==> src/rtl/pipe_pkg.sv <==
// pipe_pkg: shared state encoding and default widths for the skid pipeline stage
package pipe_pkg;

    typedef enum logic [1:0] {
        EMPTY = 2'd0,
        ONE   = 2'd1,
        TWO   = 2'd2
    } state_t;

    localparam int DATA_W_DEF = 32;
    localparam int CTRL_W_DEF = 3;
    localparam int CNT_W_DEF  = 32;

endpackage

==> src/rtl/pipe_entry_reg.sv <==
// pipe_entry_reg: one pipeline entry (valid bit + payload) with load and clear; clear wins and zeroes ctrl
module pipe_entry_reg
    import pipe_pkg::*;
#(
    parameter int DATA_WIDTH = DATA_W_DEF,
    parameter int CTRL_WIDTH = CTRL_W_DEF
) (
    input  logic                  clk,
    input  logic                  rst_n,
    input  logic                  load,
    input  logic                  clear,
    input  logic [DATA_WIDTH-1:0] d_data,
    input  logic [CTRL_WIDTH-1:0] d_ctrl,
    output logic                  valid,
    output logic [DATA_WIDTH-1:0] data,
    output logic [CTRL_WIDTH-1:0] ctrl
);

    // entry register: invalidation zeroes ctrl, data is left stale
    always_ff @(posedge clk or negedge rst_n) begin
        if (!rst_n) begin
            valid <= 1'b0;
            data  <= '0;
            ctrl  <= '0;
        end else if (clear) begin
            valid <= 1'b0;
            ctrl  <= '0;
        end else if (load) begin
            valid <= 1'b1;
            data  <= d_data;
            ctrl  <= d_ctrl;
        end
    end

endmodule

==> src/rtl/pipe_skid_stage.sv <==
// pipe_skid_stage: two-entry elastic stage (main + skid) with registered in_ready; PIPE_SKID_PERF_EN adds stall/bubble counters
module pipe_skid_stage
    import pipe_pkg::*;
#(
    parameter int DATA_WIDTH = DATA_W_DEF,
    parameter int CTRL_WIDTH = CTRL_W_DEF,
    parameter int CNT_WIDTH  = CNT_W_DEF
) (
    input  logic                  clk,
    input  logic                  rst_n,
    input  logic                  flush,
    input  logic                  in_valid,
    output logic                  in_ready,
    input  logic [DATA_WIDTH-1:0] in_data,
    input  logic [CTRL_WIDTH-1:0] in_ctrl,
    output logic                  out_valid,
    input  logic                  out_ready,
    output logic [DATA_WIDTH-1:0] out_data,
    output logic [CTRL_WIDTH-1:0] out_ctrl
`ifdef PIPE_SKID_PERF_EN
    ,
    output logic [CNT_WIDTH-1:0]  stall_cnt,
    output logic [CNT_WIDTH-1:0]  bubble_cnt
`endif
);

    state_t state, state_nx;
    logic accept, release_;
    logic m_load, m_clear, s_load, s_clear;
    logic s_valid;
    logic [DATA_WIDTH-1:0] s_data, m_d_data;
    logic [CTRL_WIDTH-1:0] s_ctrl, m_d_ctrl;

    assign accept   = in_valid && in_ready;
    assign release_ = out_valid && out_ready;
    // main refills from the skid whenever the skid holds the older entry
    assign m_d_data = s_valid ? s_data : in_data;
    assign m_d_ctrl = s_valid ? s_ctrl : in_ctrl;

    // state register and registered in_ready (no path from out_ready)
    always_ff @(posedge clk or negedge rst_n) begin
        if (!rst_n) begin
            state    <= EMPTY;
            in_ready <= 1'b0;
        end else begin
            state    <= state_nx;
            in_ready <= (state_nx != TWO);
        end
    end

    // next state and entry load/clear strobes; flush overrides everything
    always_comb begin
        state_nx = state;
        m_load   = 1'b0;
        m_clear  = 1'b0;
        s_load   = 1'b0;
        s_clear  = 1'b0;
        if (flush) begin
            state_nx = EMPTY;
            m_clear  = 1'b1;
            s_clear  = 1'b1;
        end else begin
            case (state)
                EMPTY: if (accept) begin
                    state_nx = ONE;
                    m_load   = 1'b1;
                end
                ONE: if (accept && release_) begin
                    m_load = 1'b1;
                end else if (accept) begin
                    state_nx = TWO;
                    s_load   = 1'b1;
                end else if (release_) begin
                    state_nx = EMPTY;
                    m_clear  = 1'b1;
                end
                TWO: if (release_) begin
                    state_nx = ONE;
                    m_load   = 1'b1;
                    s_clear  = 1'b1;
                end
                default: state_nx = EMPTY;
            endcase
        end
    end

    pipe_entry_reg #(.DATA_WIDTH(DATA_WIDTH), .CTRL_WIDTH(CTRL_WIDTH)) u_main (
        .clk    (clk),
        .rst_n  (rst_n),
        .load   (m_load),
        .clear  (m_clear),
        .d_data (m_d_data),
        .d_ctrl (m_d_ctrl),
        .valid  (out_valid),
        .data   (out_data),
        .ctrl   (out_ctrl)
    );

    pipe_entry_reg #(.DATA_WIDTH(DATA_WIDTH), .CTRL_WIDTH(CTRL_WIDTH)) u_skid (
        .clk    (clk),
        .rst_n  (rst_n),
        .load   (s_load),
        .clear  (s_clear),
        .d_data (in_data),
        .d_ctrl (in_ctrl),
        .valid  (s_valid),
        .data   (s_data),
        .ctrl   (s_ctrl)
    );

`ifdef PIPE_SKID_PERF_EN
    // saturating stall/bubble counters; only reset clears them, flush does not
    always_ff @(posedge clk or negedge rst_n) begin
        if (!rst_n) begin
            stall_cnt  <= '0;
            bubble_cnt <= '0;
        end else begin
            if (out_valid && !out_ready && stall_cnt != '1)
                stall_cnt <= stall_cnt + 1'b1;
            if (!out_valid && !flush && bubble_cnt != '1)
                bubble_cnt <= bubble_cnt + 1'b1;
        end
    end
`endif

endmodule
==> config.mk <==
export PLATFORM = ihp-sg13g2
export DESIGN_NAME = pipe_skid_stage
export DESIGN_NICKNAME = d
export VERILOG_FILES = /design/src/rtl/pipe_pkg.sv /design/src/rtl/pipe_entry_reg.sv /design/src/rtl/pipe_skid_stage.sv
export SDC_FILE = /design/constraint.sdc
export NUM_CORES = 1
export LEC_CHECK = 0
export BUFFER_PORTS_ARGS = -buffer_cell sg13g2_buf_2
export CORE_ASPECT_RATIO = 0.8
export CORE_MARGIN = 20
export CORE_UTILIZATION = 54
export DETAILED_ROUTE_END_ITERATION = 12
export PLACE_DENSITY = 0.88
export SLEW_MARGIN = 0
export SYNTH_ARGS = -nofsm -noshare
export SYNTH_HDL_FRONTEND = slang
export SYNTH_SLANG_ARGS = --single-unit
==> constraint.sdc <==
create_clock -name clk -period 1.4 [get_ports clk]
set_input_delay 0.07 -clock clk [delete_from_list [all_inputs] [get_ports clk]]
set_output_delay 0.07 -clock clk [all_outputs]
set_load 0.1 [all_outputs]
# [Word level (Yosys, flattened, before mapping)]
# Cells that the tools add are included.
[totals] reg_bits=75 latch_bits=0 mem_bits_rw=0 rom_bits=0 inputBits=40 output_inout_bits=37 elab_cells=52 memories=0
[op_classes] addsub=0 mul=0 div=0 n_lt_le_gt_ge=0 eq_ne=3 n_shift=0 mux=31 bitwise_logic=2 n_reduce_logical=8
[op_table] cell="$mux W32" count=1
[op_table] cell="$mux W1" count=17
[op_table] cell="$mux W3" count=5
[op_table] cell="$mux W2" count=6
[op_table] cell="$pmux W2 S3" count=1
[op_table] cell="$reduce_and A2 Y1" count=2
[op_table] cell="$reduce_bool A2 Y1" count=2
[op_table] cell="$logic_and A1 B1 Y1" count=3
[op_table] cell="$pmux W1 S3" count=1
[op_table] cell="$eq A2 B1 Y1 const B" count=1
[op_table] cell="$eq A2 B2 Y1 const B" count=1
[op_table] cell="$logic_not A2 Y1" count=1
[op_table] cell="$ne A2 B2 Y1 const B" count=1
[op_table] cell="$not A1 Y1" count=2

# [Logic depth before layout (Yosys ltp)]
# Gate-level depths: netlist of run 1.
[depth] depth_word=8 mapped_depth=7 mapped_depth_nobuf=4

# [By module]
# A second synthesis of run 1 with hierarchy kept.
[hier_totals] hier_cells=231 area_unflattened_um2=6248.8
[modules_own_cells] mod="pipe_entry_reg" instances=2 cells_per_inst=84 area_per_inst_um2=2610.9 seq_area_each_um2=1763.6
[modules_own_cells] mod="pipe_skid_stage" instances=1 cells_per_inst=63 area_per_inst_um2=1027.0 seq_area_each_um2=147.0

# [Worst setup path after synthesis of run 1]
# No wires, ideal clock.
[synth_path] path_type="reg2reg" startpoint="register u_main.valid" endpoint="register u_main.data[10]" setup_ns=0.126 t_arrival_ns=1.310 required_time_ns=1.274 path_slack_ns=-0.036 stages_incl_launch_ff=6 n_path_buf=1 period_less_slack_ns=1.436 cell_sequence="dfrbpq_1 and2_2 a22oi_1 a21oi_2 buf_8 mux2_1"
[synth_between] elab_chain_len=8 word_cells_on_any_way=12 cone_classes="mux (8); bitwise (1); reduce/logical (3)"
[synth_rtl] element="from (decl)" line="pipe_entry_reg.sv:14" text="output logic valid,"
[synth_rtl] element="from (signal assigned)" line="pipe_entry_reg.sv:22" text="valid <= 1'b0;"
[synth_rtl] element="from (signal assigned)" line="pipe_entry_reg.sv:26" text="valid <= 1'b0;"
[synth_rtl] element="from (signal assigned)" line="pipe_entry_reg.sv:29" text="valid <= 1'b1;"
[synth_rtl] element="$logic_and A1 B1 Y1 (*)" line="pipe_skid_stage.sv:35" text="assign release_ = out_valid && out_ready;"
[synth_rtl] element="$mux W1" line="pipe_skid_stage.sv:73, pipe_skid_stage.sv:77"
[synth_rtl] element="$mux W1" line="pipe_skid_stage.sv:70" text="end else if (accept) begin"
[synth_rtl] element="$mux W1" line="pipe_skid_stage.sv:68" text="ONE: if (accept && release_) begin"
[synth_rtl] element="$mux W1" line="pipe_skid_stage.sv:63" text="case (state)"
[synth_rtl] element="$mux W1" line="pipe_skid_stage.sv:58" text="if (flush) begin"
[synth_rtl] element="$not A1 Y1 (no source line)"
[synth_rtl] element="$reduce_and A2 Y1 (no source line) (*)"
[synth_rtl] element="to (signal assigned)" line="pipe_entry_reg.sv:30" text="data <= d_data;"
[synth_rtl] element="to (decl)" line="pipe_entry_reg.sv:15" text="output logic [DATA_WIDTH-1:0] data,"
# Every way passes the cells marked *; elsewhere a longest branch is shown, timed or not.
# A chain may end at the register's enable or synchronous reset.

# [Final worst setup path of run 1]
[layout_path] startpoint="register state[1]" endpoint="register u_main.data[19]"
[layout_between] elab_chain_len=5 word_cells_on_any_way=9 cone_classes="eq/ne (2); mux (4); bitwise (1); reduce/logical (2)"
[layout_rtl] element="from (decl)" line="pipe_skid_stage.sv:27" text="state_t state, state_nx;"
[layout_rtl] element="from (signal assigned)" line="pipe_skid_stage.sv:46" text="state <= state_nx;"
[layout_rtl] element="parallel branches: the longest is 4 deep, another holds $pmux W1 S3"
[layout_rtl] element="$reduce_and A2 Y1 (no source line) (*)"
# Every way passes the cells marked *.

==> impl_metrics.yaml, run 1 <==
worst_hold_path:
  hold_path.class: "input pin to register"
finish:
  finalInstanceArea_um2: 8007
  final_nets: 429
  antenna_cells: 0
  drive_above_1_share: 0.2711
  final_cell_mix: "94 x mux2_1, 80 x buf_2, 74 x dfrbpq_1, 36 x dlygate4sd3_1, 34 x buf_1"
  seq_area_um2: 3676
  syn2layout_area_growth_pct: 31.85
  final_common_cell: "mux2_1"
  final_util: 0.7475
  layout.cells.non_filler: 402
  nFillCells: 418
  multi_input_area_um2: 2221
sta:
  min_period_over_period: 0.9450
  setup_slack_ps: 77.04
  setup_tns_ps: 0
  setup_viol: 0
  drv_fanout: 1
  fmax_mhz: 755.9
  finalClockSkew_ps: 5.414
  tightest_slew_ps: 236.2
  fin_crit_ps: 1323
  fin_hold_ws_ps: 39.74
  drv_slew: 0
  hold_viol: 0
  slew_headroom: 0.9058
  rsz0062_at_grt: "false"
global_route:
  grt_overflow: 0
  grt_pass1_vias: 2634
  grt_pass1_wl_um: 18130
  antenna_found_initial: 0
  grt_usage: 0.07592
  grt_max_degree: 17
synthesis:
  syn_area_um2: 6073
  ys_seq_area_frac: 0.6050
  synth-seq-cells: 75
  synth_top_area_frac: 0.6050
  syn-num-nets: 277
  netlist_top_cells_area: "dfrbpq_1 61%, mux2_1 28%, buf_8 1.2%"
  yosysWarningCount: 1
  yosysUniqueCellTypes: 26
  yosys.area.top_type: "dfrbpq_1"
  syn_inst: 237
  syn_avg_cell_area_um2: 25.62
setup_path:
  worstSetupPathType: "register to register"
  critical_path_required_ps: 1610
  cp-end-kind: "register"
  crit_fanout: 8
  start_kind: "register"
  worstPathArrival_ps: 1540
clock_tree:
  numCtsBuffers: 17
  cts_tree: "built"
  cts_root_buffer: "buf_4"
  path_clk_slew_ps: 30
  clock_path_buffers: 2
  htreeDepth: 4
  insertion_delay_ps: 330
  postCtsResizedCells: 0
  cts_setup_buffers: 0
  cts.sinks: 75
placed_design:
  dpl.hpwl_um: 8596
  dp.cells: 334
  dp_slack_ps: 93.58
  place.gp.congestion: 0.5445
  io_buffers: 76
  placed_area_um2: 6927
detailed_routing:
  viasPerCell: 5.861
  vias: 2356
  drt_iter0_markers: 91
  wirelength_um: 11420
  dr.pass1.iters: 4
  ant_nets: 0
  drc_errors: 0
  wl_per_cell_um: 28.41
die:
  nWellTaps: 0
  pin_count: 77
  dieArea_um2: 21380
  die_h_um: 134.9
  row_count: 24
  core_um2: 10710
  fp.dieW_um: 158.6
  initial_utilization: 0.5669
run_status:
  violations: "fanout limit"
  status: "finished with violations"
power_and_ir_drop:
  power_mw: 8.523
  p_per_area_nw_per_um2: 1064
  ir_worst_vdd_mv: 15.37
  p_leak_nw: 244.3
run:
  maxCapViolCount: 0
==> cells in the mapped netlist <==
library cell  number
mux2_1            94
dfrbpq_1          75
nor3_1             7
nand2_1            6
nand3_1            6
nor2_1             6
a21oi_1            5
buf_1              4
inv_1              4
o21ai_1            4
a221oi_1           3
buf_2              3
buf_8              3
buf_4              2
mux2_2             2
nand3b_1           2
nor2b_1            2
a21oi_2            1
a22oi_1            1
and2_1             1
and2_2             1
nand2b_1           1
nor2b_2            1
or2_1              1
or2_2              1
xnor2_1            1
==> critical path, stage by stage, from the launching register on <==
cell and delay [ps]:
dfrbpq_1 230, nor2b_2 170, a22oi_1 170, a21oi_2 230
buf_2 210, mux2_1 190
==> what timing repair did <==
action,in CTS,in global routing
setup endpoints to repair,0,1
hold buffers,36,0
hold endpoints to repair,37,0
==> routing by layer <==
metal	wire length [um]	track usage
Metal5	0	0
Metal4	77	0
Metal3	5298	0.1255
Metal2	6043	0.1866
==> power breakdown <==
group          internal [mW]  switching, mW  total, mW
Clock                  0.951          0.598       1.55
Sequential              4.05          0.293       4.34
Combinational          0.860           1.77       2.63
Total                   5.86           2.66       8.52
==> kinds of logic (layout without fill, tap and decap cells) <==
logic type / Yosys count / in the layout / synth area share
muxes: 96 / 96 / 0.2874
xor gates and xnor gates: 1 / 1 / 0.002390
DFF: 75 / 75 / 0.6050
AOI/OAI and AO/OA: 14 / 14 / 0.02479
buffers and inverters: 16 / 181 / 0.02928
and+or+nand+nor: 35 / 35 / 0.05109
==> final cells by class <==
cell class,instances,share of cell area
clock buffer,27,0.05801
clock inverter,5,0.003399
inverter,4,0.002719
multi-input combinational,146,0.2774
sequential,75,0.4591
timing repair buffer,145,0.1994
==> flip-flops by register name, summed over array words and instances (netlist names) <==
register	cells
u_main.ctrl	3
u_skid.data	32
u_skid.valid	1
u_main.data	32
state	2
in_ready	1
u_main.valid	1
u_skid.ctrl	3
==> final timing paths <==
path                                startpoint              end  slack, ps  depth (start not counted)
worst max-delay path                  state[1]  u_main.data[19]         80                          5
worst min-delay path                 out_ready     u_main.valid         40                          4
worst max register to register        state[1]  u_main.data[19]         80                          5
worst min register to register  u_skid.ctrl[2]   u_skid.ctrl[2]        290                          2
max in group asynchronous                rst_n   u_skid.data[8]        950                          3
min in group asynchronous                rst_n   u_skid.data[6]        160                          2
Power figures use the tool's default switching activity.
==> run 2: changes to the inputs <==
CORE_MARGIN = 25   (was 20)
GPL_TIMING_DRIVEN = 0   (was not set)
==> run 2 against run 1 <==
- the run still ends with fanout limit unresolved
- die area grew 14%
- flip-flop and latch count stayed put
- cell count up 1.2%
- critical endpoint is now u_main.data[30]
==> impl_metrics.yaml, run 2 (synthesis results as in run 1) <==
run_status:
  status: "finished with violations"
  violations: "fanout limit"
sta:
  setup_viol: 0
  finalClockSkew_ps: 5.117
  hold_viol: 0
  drv_fanout: 1
  drv_slew: 0
  slew_headroom: 0.8996
  tightest_slew_ps: 251.7
  fmax_mhz: 771.5
  fin_hold_ws_ps: 20.45
  min_period_over_period: 0.9259
  fin_crit_ps: 1296
  rsz0062_at_grt: "false"
clock_tree:
  insertion_delay_ps: 330
  cts_root_buffer: "buf_4"
  cts.sinks: 75
  htreeDepth: 4
  numCtsBuffers: 17
  path_clk_slew_ps: 30
  cts_tree: "built"
  clock_path_buffers: 2
setup_path:
  start_kind: "register"
  worstSetupPathType: "register to register"
  crit_fanout: 8
  worstPathArrival_ps: 1510
  cp-end-kind: "register"
  critical_path_required_ps: 1610
die:
  nWellTaps: 0
  row_count: 24
  initial_utilization: 0.5669
  fp.dieW_um: 168.6
  dieArea_um2: 24420
  die_h_um: 144.9
  core_um2: 10710
  pin_count: 77
finish:
  seq_area_um2: 3678
  final_cell_mix: "94 x mux2_1, 83 x buf_2, 73 x dfrbpq_1, 36 x dlygate4sd3_1, 34 x buf_1"
  syn2layout_area_growth_pct: 32.87
  multi_input_area_um2: 2224
  antenna_cells: 0
  nFillCells: 417
  top_regs: "u_main.data: 32 flops, u_skid.data: 32 flops"
  final_common_cell: "mux2_1"
  layout.cells.non_filler: 407
  drive_above_1_share: 0.2850
  final_util: 0.7532
  final_nets: 434
placed_design:
  io_buffers: 76
  dp.cells: 336
  dpl.hpwl_um: 8808
  place.gp.congestion: 0.5368
power_and_ir_drop:
  p_per_area_nw_per_um2: 1059
  pwr-share-clk: 0.181
  swShare: 0.3122
  combPwrFrac: 0.311
  p_leak_nw: 240.4
  seq_power_share: 0.508
  ir_worst_vdd_mv: 18.00
  p_sw_mw: 2.667
  intPower_mw: 5.874
global_route:
  grt_usage: 0.06763
  grt_overflow: 0
  grt_pass1_wl_um: 18650
  grt_pass1_vias: 2689
  grt_max_degree: 17
  antenna_found_initial: 0
run:
  maxCapViolCount: 0
detailed_routing:
  vias: 2345
  wl_per_cell_um: 28.82
  wirelength_um: 11730
  drt_iter0_markers: 166
  viasPerCell: 5.762
  ant_nets: 0
  drc_errors: 0
  dr.pass1.iters: 4
worst_hold_path:
  hold_path.class: "input pin to register"
run 2: cell types whose count changed in the layout (fill, tap and decap cells not counted), sizes merged:
cell  before  now
buf      136  141
run 2: power by group through the flow:
stage / sequential, mW / clock (mW) / combinational (mW)
5_1_grt: 4.42 / 1.67 / 2.79
3_3_place_gp: 4.33 / 0 / 2.53
2_1_floorplan: 5.64 / 0 / 0.698
3_5_place_dp: 4.37 / 0 / 2.59
4_1_cts: 4.35 / 1.56 / 2.68
6_report: 4.34 / 1.55 / 2.66
run 2: worst paths after layout:
check / start / to / slack, ps / cells after the start
setup / recovery: state[1] / u_main.data[30] / 100 / 7
hold / removal: out_ready / u_main.valid / 20 / 4
hold reg to reg: u_skid.ctrl[2] / u_skid.ctrl[2] / 300 / 2
min in group asynchronous: rst_n / u_skid.data[12] / 210 / 3
max in group asynchronous: rst_n / u_skid.data[27] / 610 / 5
setup reg to reg: state[1] / u_main.data[30] / 100 / 7
run 2: stage by stage:
stage	setup TNS [ps]	total power, mW	cell area [um^2]	worst slack (ps)
after floorplan	0	6.341	6075	3.052
after global placement	0	6.868	6764	159.3
after detailed placement	-2798	6.961	6931	-123.9
after CTS	0	8.586	8049	0.9553
after global routing	0	8.874	8069	2.970
final	0	8.542	8069	103.8
run 2: metal layers:
metal	global-route usage	wire, um	vias up	part of all wire
Metal1	-	-	1242	-
Metal2	0.1664	6286	1084	0.54
Metal3	0.1099	5324	19	0.45
Metal4	0	118	0	0.010
Metal5	0	0	-	0
run 2: what timing repair did:
action                                  CTS  global route
resized for setup                         3             5
endpoints found under the setup margin   29            28
hold endpoints to repair                 37             0
pin swaps                                 1             0
hold buffers                             36             0
setup buffers                             2             1
run 2: cell type report:
| type | count | share of cell area |
|---|---|---|
| multi-input combinational | 146 | 0.2757 |
| sequential | 75 | 0.4558 |
| clock inverter | 5 | 0.003373 |
| inverter | 4 | 0.002698 |
| clock buffer | 27 | 0.05757 |
| timing repair buffer | 138 | 0.1855 |
| buffer | 12 | 0.01934 |
run 2: worst max-delay path, cell delays in order (launching register included):
cell,delay (ps)
dfrbpq_1,240
nor2b_2,170
a22oi_1,160
a21oi_2,100
buf_8,100
buf_8,70
buf_2,150
mux2_1,190
==> run 3: changes to the inputs <==
ABC_AREA = 1   (was not set)
CORE_UTILIZATION = 55   (was 54)
==> run 3 against run 2 <==
- the run still ends with fanout limit unresolved
- sequential power down 9.2%
- synthesized area up 9.4%
- fmax down 1.4%
- design area up 7.6%
- largest cell class unchanged
- highest routed layer unchanged
==> impl_metrics.yaml, run 3 <==
setup_path:
  reg2reg_slack_ps: 90
  worstPathArrival_ps: 1530
  cp-end-kind: "register"
  start_kind: "register"
  crit_fanout: 8
  crit_buf_inv: 5
  crit_chain: "nand2_2, inv_1, nand2_2, nand2_2, buf_8, buf_2, buf_2, buf_1, nand3_1, nand2_2"
  cpMostUsedCell: "nand2_2"
  slowest_stage: "dfrbpq_1"
  critical_path_required_ps: 1620
  crit_family: "buffers and inverters"
  worstSetupPathType: "register to register"
  slowest_delay_ps: 200
clock_tree:
  clock_path_buffers: 2
  insertion_delay_ps: 330
  cts.sinks: 75
  cts_tree: "built"
  path_clk_slew_ps: 30
  numCtsBuffers: 17
  htreeDepth: 4
  cts_root_buffer: "buf_4"
detailed_routing:
  wl_metal4_um: 569
  viasPerCell: 5.638
  wl_metal2_um: 7567
  drt_iter0_markers: 200
  wl_per_cell_um: 24.53
  wl_metal3_um: 6362
  vias: 3332
  ant_nets: 0
  dr.pass1.iters: 4
  drc_errors: 0
  wirelength_um: 14500
sta:
  fin_crit_ps: 1315
  slew_headroom: 0.9061
  min_period_over_period: 0.9390
  finalClockSkew_ps: 2.972
  fin_hold_ws_ps: 62.11
  drv_fanout: 1
  fmax_mhz: 760.7
  setup_slack_ps: 85.43
  setup_tns_ps: 0
  hold_viol: 0
  rsz0062_at_grt: "false"
  tightest_slew_ps: 235.5
  setup_viol: 0
  drv_slew: 0
synthesis:
  syn-num-nets: 456
  yosys_most_used_dff: "dfrbpq_1"
  yosys.area.top_type: "dfrbpq_1"
  syn_inst: 416
  yosysUniqueCellTypes: 16
  netlist_top_cells_area: "dfrbpq_1 55%, nand2_2 11%, o21ai_1 9.8%"
  syn_avg_cell_area_um2: 15.98
  synth-seq-cells: 75
  syn_area_um2: 6646
  synthTopCellsByCount: "81 x nand2_1, 75 x dfrbpq_1, 72 x o21ai_1"
  ys_seq_area_frac: 0.5528
  yosysWarningCount: 1
  synth_top_area_frac: 0.5528
  yosysMostFrequentCell: "nand2_1"
finish:
  final_nets: 628
  nFillCells: 463
  top_regs: "u_main.data: 32 flops, u_skid.data: 32 flops"
  final_common_cell: "buf_2"
  syn2layout_area_growth_pct: 30.58
  final_cell_mix: "90 x buf_2, 81 x nand2_1, 73 x dfrbpq_1, 72 x o21ai_1, 66 x nand2_2"
  antenna_cells: 0
  drive_above_1_share: 0.3215
placed_design:
  io_buffers: 76
  place.gp.congestion: 0.5005
  dpl.hpwl_um: 11130
  dp_slack_ps: -85.88
run:
  maxCapViolCount: 0
die:
  row_count: 25
  nWellTaps: 0
  core_um2: 11570
  die_h_um: 148.3
  initial_utilization: 0.5746
  pin_count: 77
  dieArea_um2: 25640
  fp.dieW_um: 172.9
global_route:
  grt_usage: 0.07802
  grt_max_degree: 17
  grt_pass1_vias: 3585
  antenna_found_initial: 0
  grt_pass1_wl_um: 23050
  grt_overflow: 0
run_status:
  violations: "fanout limit"
  status: "finished with violations"
worst_hold_path:
  hold_path.class: "input pin to register"
power_and_ir_drop:
  ir_worst_vdd_mv: 12.73
  power_mw: 7.334
  p_per_area_nw_per_um2: 845.1
  p_leak_nw: 259.1
## run 3: cell types whose count changed in the layout (fill, tap and decap cells not counted), sizes merged, moves of 5 or more
| cell | delta |
|---|---|
| nand3 | +34 |
| a21oi | -5 |
| nor3 | -6 |
| mux2 | -96 |
| inv | +40 |
| buf | +17 |
| nand2 | +141 |
| o21ai | +68 |
## run 3: repair_timing
item,in CTS,in global routing
pin swaps,1,1
resized for setup,3,10
cloned,0,0
setup endpoints to repair,24,52
hold buffers,36,0
endpoints found under the hold margin,39,0
setup buffers,1,2
## run 3: routing by layer
| metal | GRT usage | vias up | part of all wire |
|---|---|---|---|
| Metal1 | - | 1728 | - |
| Metal2 | 0.1953 | 1517 | 0.52 |
| Metal3 | 0.1231 | 87 | 0.44 |
| Metal4 | 0.002985 | 0 | 0.039 |
| Metal5 | 0 | - | 0 |
## run 3: logic make-up (layout without fill, tap and decap cells)
logic type	after synthesis	after routing	synth area share
simple gates	200	200	0.2703
flops	75	75	0.5528
compound gates	73	73	0.09965
buf+inv	68	243	0.07726
## run 3: path summary, 6_finish.rpt
kind | startpoint | end | cells past startpoint
setup / recovery | u_main.valid | u_main.data[30] | 10
setup reg to reg | u_main.valid | u_main.data[30] | 10
max in group asynchronous | rst_n | u_skid.valid | 4
hold / removal | out_ready | state[0] | 5
hold reg to reg | u_main.data[7] | u_main.data[7] | 2
min in group asynchronous | rst_n | u_skid.data[25] | 2
## run 3: per-stage QoR
stage | utilization | cells | instance area, um^2
finish | 0.7503 | 591 | 8678
global route | 0.7503 | 591 | 8678
floorplan | - | 416 | 6646
detailed placement | 0.6580 | 530 | 7611
CTS | 0.7468 | 589 | 8638
global placement | 0.6342 | 492 | 7336
## run 3: power breakdown
group	switching (mW)	total, mW	internal, mW
sequential	0.228	3.94	3.71
clock	0.564	1.44	0.871
combinational	1.42	1.96	0.535
## run 3: area by class of cell
type	count	area, um^2	share of cell area
multi-input combinational	273	2459	0.2833
timing repair buffer	153	1609	0.1854
sequential	75	3678	0.4238
inverter	44	244.9	0.02822
buffer	24	268.5	0.03094
clock inverter	5	27.22	0.003136
clock buffer	17	391.9	0.04516
## run 3: worst register-to-register path: cells and delay by family, from the launching register on
kind	cells	stage delay [ps]
buffers and inverters	5	580
and+or+nand+nor	5	400
DFF	1	200
